===== config.mk =====
export PLATFORM = asap7
export DESIGN_NAME = axis_packet_distributor
export DESIGN_NICKNAME = d
export VERILOG_FILES = /design/src/rtl/axis_packet_distributor_pkg.sv /design/src/rtl/axis_packet_distributor_rr.sv /design/src/rtl/axis_packet_distributor.sv
export SDC_FILE = /design/constraint.sdc
export NUM_CORES = 1
export LEC_CHECK = 0
export BUFFER_PORTS_ARGS = -buffer_cell BUFx3_ASAP7_75t_R
export CAP_MARGIN = 20
export CORE_UTILIZATION = 50
export CORNER = TC
export CTS_CLUSTER_DIAMETER = 20
export DETAILED_ROUTE_END_ITERATION = 10
export PLACE_DENSITY = 0.86
export REMOVE_ABC_BUFFERS = 1
export SYNTH_ARGS = -nofsm -noshare
export SYNTH_HDL_FRONTEND = slang
export SYNTH_SLANG_ARGS = --single-unit
export TNS_END_PERCENT = 20

===== constraint.sdc =====
# times in ps, capacitances in fF
create_clock -name clk -period 890 [get_ports clk]
set_input_delay 133.5 -clock clk [delete_from_list [all_inputs] [get_ports clk]]
set_output_delay 133.5 -clock clk [all_outputs]
set_load 3 [all_outputs]

===== src/rtl/axis_packet_distributor_pkg.sv =====
// Shared definitions for the axis packet distributor: default beat width,
// index-width helper and the unit-tracking state encoding.
package axis_packet_distributor_pkg;

   localparam int unsigned DEF_AXIS_BYTES = 1;

   typedef enum logic {
      ST_START,
      ST_MID
   } unit_st_e;

   function automatic int unsigned idx_w(input int unsigned n);
      return (n <= 1) ? 1 : $clog2(n);
   endfunction

endpackage


===== src/rtl/axis_packet_distributor_rr.sv =====
// Rotating-priority search: first set bit of req at or after start, wrapping
// from N-1 back to 0.
module axis_rr_pick
   import axis_packet_distributor_pkg::*;
#(
   parameter int unsigned N = 4
) (
   input  logic [N-1:0]         req,
   input  logic [idx_w(N)-1:0]  start,
   output logic                 found,
   output logic [idx_w(N)-1:0]  idx
);

   localparam int unsigned W = idx_w(N);

   logic [W:0] pos;

   always_comb begin
      found = 1'b0;
      idx   = '0;
      pos   = '0;
      for (int unsigned i = 0; i < N; i++) begin
         pos = {1'b0, start} + (W+1)'(i);
         if (pos >= (W+1)'(N)) pos = pos - (W+1)'(N);
         if (!found && req[pos[W-1:0]]) begin
            found = 1'b1;
            idx   = pos[W-1:0];
         end
      end
   end

endmodule


===== src/rtl/axis_packet_distributor.sv =====
// One-beat holding register that steers an AXI-Stream input to one of N
// outputs, choosing a new destination per packet (or per beat) in rotation.
module axis_packet_distributor
   import axis_packet_distributor_pkg::*;
#(
   parameter int unsigned AXIS_BYTES         = DEF_AXIS_BYTES,
   parameter int unsigned NUM_MASTER_STREAMS = 4,
   parameter int unsigned PACKET_MODE        = 1,
   parameter int unsigned SKIP_NOT_READY     = 0
) (
   input  logic                                         clk,
   input  logic                                         areset,
   output logic                                         axis_i_tready,
   input  logic                                         axis_i_tvalid,
   input  logic                                         axis_i_tlast,
   input  logic [AXIS_BYTES*8-1:0]                      axis_i_tdata,
   input  logic [NUM_MASTER_STREAMS-1:0]                axis_o_tready,
   output logic [NUM_MASTER_STREAMS-1:0]                axis_o_tvalid,
   output logic [NUM_MASTER_STREAMS-1:0]                axis_o_tlast,
   output logic [NUM_MASTER_STREAMS*AXIS_BYTES*8-1:0]   axis_o_tdata,
   input  logic [NUM_MASTER_STREAMS-1:0]                chan_en,
   output logic [$clog2(NUM_MASTER_STREAMS)-1:0]        cur_dest
);

   localparam int unsigned N  = NUM_MASTER_STREAMS;
   localparam int unsigned DW = AXIS_BYTES * 8;
   localparam int unsigned IW = idx_w(N);

   unit_st_e        st_q, st_d;
   logic            full_q, full_d;
   logic [DW-1:0]   data_q, data_d;
   logic            last_q, last_d;
   logic [IW-1:0]   dest_q, dest_d;
   logic [IW-1:0]   last_dest_q, last_dest_d;
   logic            rdy_q;

   logic [IW-1:0]   rot_start;
   logic            rot_found, skip_found;
   logic [IW-1:0]   rot_idx, skip_idx, pick_idx;
   logic            unit_start, drain, accept;

   assign rot_start = (last_dest_q == IW'(N-1)) ? '0 : last_dest_q + 1'b1;

   axis_rr_pick #(.N(N)) u_pick_rot (
      .req   (chan_en),
      .start (rot_start),
      .found (rot_found),
      .idx   (rot_idx)
   );

   axis_rr_pick #(.N(N)) u_pick_skip (
      .req   (chan_en & axis_o_tready),
      .start (rot_start),
      .found (skip_found),
      .idx   (skip_idx)
   );

   assign pick_idx   = (SKIP_NOT_READY != 0 && skip_found) ? skip_idx : rot_idx;
   assign unit_start = (st_q == ST_START);
   assign drain      = full_q && axis_o_tready[dest_q];

   // rdy_q keeps the input closed until the first edge after reset release;
   // a unit start with no enabled output also blocks, mid-packet beats never do.
   assign axis_i_tready = rdy_q && (!full_q || drain) && (!unit_start || rot_found);
   assign accept        = axis_i_tvalid && axis_i_tready;

   always_ff @(posedge clk or posedge areset) begin
      if (areset) begin
         st_q        <= ST_START;
         full_q      <= 1'b0;
         data_q      <= '0;
         last_q      <= 1'b0;
         dest_q      <= '0;
         last_dest_q <= IW'(N-1);
         rdy_q       <= 1'b0;
      end else begin
         st_q        <= st_d;
         full_q      <= full_d;
         data_q      <= data_d;
         last_q      <= last_d;
         dest_q      <= dest_d;
         last_dest_q <= last_dest_d;
         rdy_q       <= 1'b1;
      end
   end

   always_comb begin
      st_d        = st_q;
      full_d      = full_q;
      data_d      = data_q;
      last_d      = last_q;
      dest_d      = dest_q;
      last_dest_d = last_dest_q;
      if (accept) begin
         full_d = 1'b1;
         data_d = axis_i_tdata;
         last_d = axis_i_tlast;
         if (unit_start) begin
            dest_d      = pick_idx;
            last_dest_d = pick_idx;
         end
         if (PACKET_MODE != 0) st_d = axis_i_tlast ? ST_START : ST_MID;
      end else if (drain) begin
         full_d = 1'b0;
      end
   end

   always_comb begin
      axis_o_tvalid = '0;
      if (full_q) axis_o_tvalid[dest_q] = 1'b1;
   end

   assign axis_o_tdata = {N{data_q}};
   assign axis_o_tlast = {N{last_q}};
   assign cur_dest     = dest_q;

endmodule


==> metrics, run 1 <==
kind of critical path reg2out; DP Cell Count 217; final hold violation count 0; Max clock buf depth 2; wire per inst 1.50 microns; DRT Wirelength 331 microns; Post-DP HPWL 283 microns; post-synthesis sequential area ratio 38.7%; clock share of power 8.2%; CP startpoint kind flip-flop; CTS sink cnt 16; Worst Path Max Fanout 15; Worst-Margin Slew 136 ps; Worst Path Arrival 353 ps; Static Leak 0.0163 uW; Skew-Pair Late Insertion Delay 43 ps; sequential share of power 26.4%; num rows 20; Yosys cell types 24; Layout Nets 202; Post-Layout Cell Count 221; CTS Hold Bufs 0; Initial Util 52.2%; worst hold start st_q; synthesized area per cell 0.120 sq um; post-CTS setup repair buffer count 0; HP Class reg2reg; Routability Congestion 0.547; I/O Pins 63; total grt overflow 0; Comb power frac 65.4%; Crit Reg-Reg Startpoint last_dest_q[1]; Cells after Synth 131; DRT iter0 DRCs 18; Die Height 7.60 microns; Worst Path Required 757 ps; crit path from last_dest_q[1]; first-pass GRT wire length 530 microns; Root Driver BUFx2; CTS resizes 0; warnings from Yosys 1; #FFs+latches synth 16; TNS Setup 0 ps; drt via density 5.89; fin. max-slew vios 0; Relative slew margins 57.5%; internal cell power 94.9 uW; unrepaired setup endpoints after global routing no; crit share post-route 54.7%; synthesized area 15.7 sq um; largest net degree at the start of global routing 17; Die Width 7.60 microns; port bufs 62; CP Capture Type output pin; Die ar. 57.7 sq um; # setup viols final 0; share of cells above drive strength 1 49.7%; DRT Pass-1 Iters 2; WL M4 33 microns; CTS clock-pin slew for the worst setup and hold paths 28 ps; VDD IR max 4940 uV; Final Critical Period 487 ps; DR vias 1,301; Most Crowded Layer GR M3; Num CTS Buffers 3; GRT M2 Usage 12.5%; post-detailed-route DRC marker count 0; CTS tree done; Pwr per Cell Area 8020 mW/mm^2; gr usage total 7.05%; Area growth syn-to-layout 33.2%; sw frac 43.3%; vias in the first global route 1,210; H-Tree Depth 1; skew final 3.60 ps; WL M3 161 microns; Psw 72.5 uW; ANT nets after route 0; Routed M2 length 102 microns; CORE AREA 30.0 sq um; Ant. Diodes 0; M3 Use GR 15.4%; GR Util M4 2.42%; status finished clean; # Max-Cap Violations 0; Max Freq 2050 MHz
## synth_stat cells, drive strengths merged
| cell type | count | share of area, % |
|---|---|---|
| AND4 | 1 | 0.74 |
| AND3 | 9 | 5.0 |
| NAND2 | 7 | 4.3 |
| AND2 | 2 | 1.1 |
| BUF | 32 | 16 |
| OR4 | 3 | 2.0 |
| OA222 | 1 | 1.1 |
| OR5 | 1 | 0.74 |
| AO32 | 1 | 0.74 |
| INV | 20 | 5.8 |
| AOI21 | 5 | 3.7 |
| AO21 | 12 | 6.7 |
| TIEHI | 1 | 0.28 |
| OAI21 | 1 | 0.74 |
| OR3 | 2 | 1.1 |
| OA211 | 5 | 3.7 |
| OR2 | 1 | 0.56 |
| DFFASRHQN | 16 | 39 |
| OA21 | 11 | 7.2 |
## final cells by class
type / instances / area (sq um)
clock buffers: 4 / 0.394
fillers: 147 / 9.16
inverters: 20 / 0.904
multi-input cells: 62 / 6.18
flip-flops and latches: 16 / 6.07
well taps: 40 / 1.17
tie cells: 17 / 0.744
repair buffers: 62 / 5.42
## kinds of logic (layout without fill, tap and decap cells)
| family | after synthesis | in the layout | synth area share, % |
|---|---|---|---|
| buf+inv | 52 | 86 | 21.6 |
| compound gates | 36 | 36 | 23.9 |
| simple gates | 26 | 26 | 15.5 |
| flops | 16 | 16 | 38.7 |
| other cells | 1 | 17 | 0.279 |
## sequential cells by signal, summed over array words and instances (netlist names)
name and flops:
data_q 8, cur_dest 2, last_dest_q 2, full_q 1, last_q 1, rdy_q 1, st_q 1
## final timing paths
path,end,slack [ps],depth (start not counted)
setup / recovery,axis_i_tready,403,6
hold / removal,st_q,64,1
setup reg to reg,data_q[1],507,6
hold reg to reg,st_q,64,1
max in group asynchronous,last_dest_q[1],710,2
min in group asynchronous,data_q[6],114,2
## per-layer routing
layer | up-vias | share of wire [%]
M1 | 490 | -
M6 | 0 | 0
M7 | - | 0
M2 | 655 | 31
M4 | 44 | 10
M5 | 0 | 11
M3 | 112 | 49
## placed cells by master (no fill, tap or decap)
cell type    count
OR2x2            1
INVx1           18
OAI21x1          1
OA211x2          5
OR3x1            2
NAND2x2          1
AO32x1           1
DFFASRHQNx1     16
OR5x1            1
NAND2x1          6
AND2x2           2
BUFx2            3
BUFx3           62
AND3x1           9
AOI21x1          5
INVx2            2
OA222x2          1
TIEHIx1         17
AO21x1          12
OR4x1            3
OA21x2          11
AND4x2           1
BUFx8            1
## power by group through the flow
stage | sequential (uW) | clock (uW) | combinational [uW]
after global placement | 44.6 | 0 | 109
final | 44.1 | 13.8 | 109
after CTS | 44.1 | 14.0 | 110
after detailed placement | 44.9 | 0 | 110
after global routing | 44.7 | 14.6 | 114
after floorplan | 43.8 | 0 | 65.1
## through the flow
step | total power [uW] | utilization, % | setup WS, ps | cell area [sq um] | hold slack (ps)
6_report | 167 | 69.5 | 403 | 20.9 | 64.1
4_1_cts | 169 | 69.5 | 402 | 20.9 | 64.9
2_1_floorplan | 109 | - | 458 | 13.9 | 61.4
3_5_place_dp | 155 | 68.2 | 414 | 20.5 | 66.2
3_3_place_gp | 153 | 68.2 | 416 | 20.5 | 65.2
5_1_grt | 173 | 69.5 | 391 | 20.9 | 67.2
## critical path: stages (launching register included)
cell	delay, ps
DFFASRHQNx1	98
AND2x2	40
AO21x1	22
OR4x1	38
AO21x1	58
AND3x1	32
BUFx3	21
No activity file was read; power rests on OpenSTA's default activity.
==> run 2: changes to the inputs <==
CORE_UTILIZATION = 47   (was 50)
PLACE_DENSITY = 0.81   (was 0.86)
clock period = 490 ps   (was 890 ps; I/O delays follow)
==> metrics, run 2 (synthesized netlist as in run 1, its figures left out) <==
crit share post-route 87.8%; Final Critical Period 430 ps; commonest cells after routing, fill and taps aside BUFx3 (62), INVx1 (18), TIEHIx1 (17); Area growth syn-to-layout 33.6%; Ant. Diodes 0; CTS tree done; # setup viols final 0; Die Height 7.77 microns; # Max-Cap Violations 0; Max Freq 2320 MHz; Max clock buf depth 2; Root Driver BUFx2; Initial Util 48.3%; Routability Congestion 0.533; ANT nets after route 0; vias in the first global route 1,266; Die Width 7.77 microns; share of cells above drive strength 1 49.7%; CP Capture Type output pin; post-detailed-route DRC marker count 0; CTS clock-pin slew for the worst setup and hold paths 28 ps; most common cell after layout, fill and taps aside BUFx3; Worst Path Max Fanout 15; wire per inst 1.53 microns; Worst Path Arrival 357 ps; Comb power frac 65.3%; skew final 3.73 ps; Die ar. 60.4 sq um; largest net degree at the start of global routing 17; Pwr per Cell Area 14,500 mW/mm^2; area post-placement 20.5 sq um; Post-DP HPWL 288 microns; TNS Setup 0 ps; num rows 21; unrepaired setup endpoints after global routing no; CTS sink cnt 16; Design Area, Final 20.9 sq um; CTS resizes 0; kind of critical path reg2out; port bufs 62; Layout Nets 202; Static Leak 0.0163 uW; DRT Pass-1 Iters 2; H-Tree Depth 1; sequential share of power 26.5%; DRT iter0 DRCs 10; CP startpoint kind flip-flop; Num CTS Buffers 3; final-layout fill cell count 182; post-CTS setup repair buffer count 0; CORE AREA 32.5 sq um; HP Class in2reg; VDD IR max 10,200 uV; total grt overflow 0; first-pass GRT wire length 544 microns; internal cell power 172 uW; final hold violation count 0; CTS Hold Bufs 0; Largest register FFs 8; Worst-Margin Slew 140 ps; status finished clean; DR vias 1,292; clock share of power 8.2%; Relative slew margins 56.3%; Worst Path Required 417 ps; Post-Layout Cell Count 223; gr usage total 7.04%; sw frac 43.4%; Skew-Pair Late Insertion Delay 43 ps; drt via density 5.79; fin. max-slew vios 0; Biggest register data_q; DP Cell Count 219; DRT Wirelength 341 microns; I/O Pins 63; Psw 132 uW
run 2: cell type report:
cell class | instances | area (sq um) | share of cell area, %
Clock buffer | 4 | 0.394 | 1.88
Tap cell | 42 | 1.22 | 5.85
Sequential cell | 16 | 6.07 | 29.0
Timing Repair Buffer | 62 | 5.42 | 25.9
Inverter | 20 | 0.904 | 4.32
Tie cell | 17 | 0.744 | 3.55
Multi-Input combinational cell | 62 | 6.18 | 29.5
run 2: stage by stage:
| stage | utilization (%) | setup WS (ps) | total power [uW] | hold slack (ps) |
|---|---|---|---|---|
| 2_1_floorplan | - | 141 | 198 | 61.4 |
| 3_3_place_gp | 63.3 | 118 | 279 | 64.8 |
| 3_5_place_dp | 63.3 | 112 | 282 | 66.0 |
| 4_1_cts | 64.5 | 61.8 | 306 | 46.4 |
| 5_1_grt | 64.5 | 48.9 | 315 | 44.6 |
| 6_report | 64.5 | 59.7 | 304 | 47.0 |
run 2: worst paths after layout:
path	cells past startpoint	to	start	slack (ps)
max reg2reg	6	data_q[7]	last_dest_q[1]	105
min	2	data_q[1]	axis_i_tdata[1]	47
min reg2reg	1	st_q	st_q	64
max	6	axis_i_tready	last_dest_q[1]	60
min in group asynchronous	2	data_q[1]	areset	57
max in group asynchronous	2	last_dest_q[1]	areset	368
run 2: power by group through the flow:
stage                     logic (uW)  registers (uW)  clock network (uW)
after floorplan                  118            79.6                   0
after global placement           198            81.0                   0
after detailed placement         200            82.1                   0
after CTS                        200            80.6                25.3
after global routing             207            81.9                26.3
final                            199            80.6                25.0
run 2: worst max-delay path, stage by stage (launching register included):
cell	delay [ps]
DFFASRHQNx1	99
AND2x2	40
AO21x1	22
OR4x1	38
AO21x1	58
AND3x1	33
BUFx3	21
run 2: per-layer routing:
metal,vias to the layer above,wire (microns),global-route usage [%]
M5,0,41,3.49
M6,0,0,0
M1,490,-,-
M3,105,174,16.3
M4,51,31,1.96
M2,646,95,12.4
M7,-,0,0
==> run 3: changes to the inputs <==
REMOVE_ABC_BUFFERS = not set   (was 1)
==> metrics, run 3 (synthesized netlist as in run 1, its figures left out) <==
final hold violation count 0; gr usage total 6.84%; register area 6.07 sq um; CTS tree done; # Max-Cap Violations 0; crit share post-route 87.7%; Worst Path Arrival 356 ps; unrepaired setup endpoints after global routing no; Post-DP HPWL 272 microns; share of cells above drive strength 1 49.7%; largest net degree at the start of global routing 17; TNS Setup 0 ps; Max Freq 2330 MHz; sw frac 43.2%; Die Width 7.77 microns; Worst Path Max Fanout 15; post-detailed-route DRC marker count 0; Relative slew margins 54.8%; Area growth syn-to-layout 33.6%; Setup Slack @ Placement 110 ps; Skew-Pair Late Insertion Delay 44 ps; wire per inst 1.46 microns; Worst Path Required 417 ps; # setup viols final 0; Final Critical Period 430 ps; VDD IR max 9230 uV; Largest register FFs 8; Routed M2 length 108 microns; CORE AREA 32.5 sq um; Comb power frac 65.2%; Psw 131 uW; setup ws final 60.1 ps; CTS sink cnt 16; ANT nets after route 0; drt via density 5.64; CTS resizes 0; worst hold slack 46.1 ps; H-Tree Depth 1; vias in the first global route 1,226; CTS clock-pin slew for the worst setup and hold paths 29 ps; total grt overflow 0; I/O Pins 63; most common cell after layout, fill and taps aside BUFx3; status finished clean; commonest cells after routing, fill and taps aside BUFx3 (62), INVx1 (18), TIEHIx1 (17); sequential share of power 26.5%; Num CTS Buffers 3; Routability Congestion 0.489; skew final 4.32 ps; DRT iter0 DRCs 17; Pwr per Cell Area 14,500 mW/mm^2; Root Driver BUFx2; post-CTS setup repair buffer count 0; first-pass GRT wire length 529 microns; WL M3 156 microns; port bufs 62; Biggest register data_q; CP Capture Type output pin; DRT Wirelength 326 microns; HP Class in2reg; kind of critical path reg2out; DR vias 1,258; Ant. Diodes 0; CP startpoint kind flip-flop; CTS Hold Bufs 0; clock share of power 8.3%; Worst-Margin Slew 145 ps; WL M4 36 microns; DRT Pass-1 Iters 2; Initial Util 48.3%; Post-Layout Cell Count 223; Die Height 7.77 microns; Die ar. 60.4 sq um; Static Leak 0.0163 uW; Multi-input gate area 6.18 sq um; DP Cell Count 219; Layout Nets 202; final core occ 64.5%; final-layout fill cell count 178; fin. max-slew vios 0; Max clock buf depth 2; internal cell power 172 uW; num rows 21
==> run 3: cell counts in the layout (fill, tap and decap cells not counted) <==
Identical to the previous run, type by type.
==> run 3: worst paths after layout <==
check,start,end,slack [ps],depth (start not counted)
setup / recovery,last_dest_q[1],axis_i_tready,60,6
hold / removal,axis_i_tdata[4],data_q[4],46,2
setup reg to reg,last_dest_q[1],data_q[6],104,6
hold reg to reg,st_q,st_q,64,1
max in group asynchronous,areset,last_dest_q[1],368,2
min in group asynchronous,areset,data_q[1],56,2
==> run 3: layer usage <==
layer	vias up	share of wire (%)	track usage, %
M1	490	-	-
M2	633	33	14.5
M3	99	48	14.0
M4	36	11	2.03
M5	0	7.7	2.91
M6	0	0	0
M7	-	0	0
==> run 3: through the flow <==
stage | power, uW | area, sq um
final | 304 | 20.9
after global routing | 314 | 20.9
after CTS | 306 | 20.9
after detailed placement | 281 | 20.5
after global placement | 278 | 20.5
after floorplan | 234 | 16.4
==> run 3: critical path: stages, from the launching register on <==
cell and delay (ps):
DFFASRHQNx1 99, AND2x2 40, AO21x1 22, OR4x1 37, AO21x1 58, AND3x1 33, BUFx3 21
==> run 3: layout make-up <==
class / count / area share, %
Tie cell: 17 / 3.55
Inverter: 20 / 4.32
Sequential cell: 16 / 29.0
Timing Repair Buffer: 62 / 25.9
Clock buffer: 4 / 1.88
Tap cell: 42 / 5.85
Multi-Input combinational cell: 62 / 29.5
==> run 3: power groups by stage <==
stage	clock network [uW]	registers, uW	logic, uW
after floorplan	0	76.8	157
after global placement	0	81.1	197
after detailed placement	0	82.2	199
after CTS	25.7	80.5	199
after global routing	26.7	81.9	206
final	25.2	80.6	198
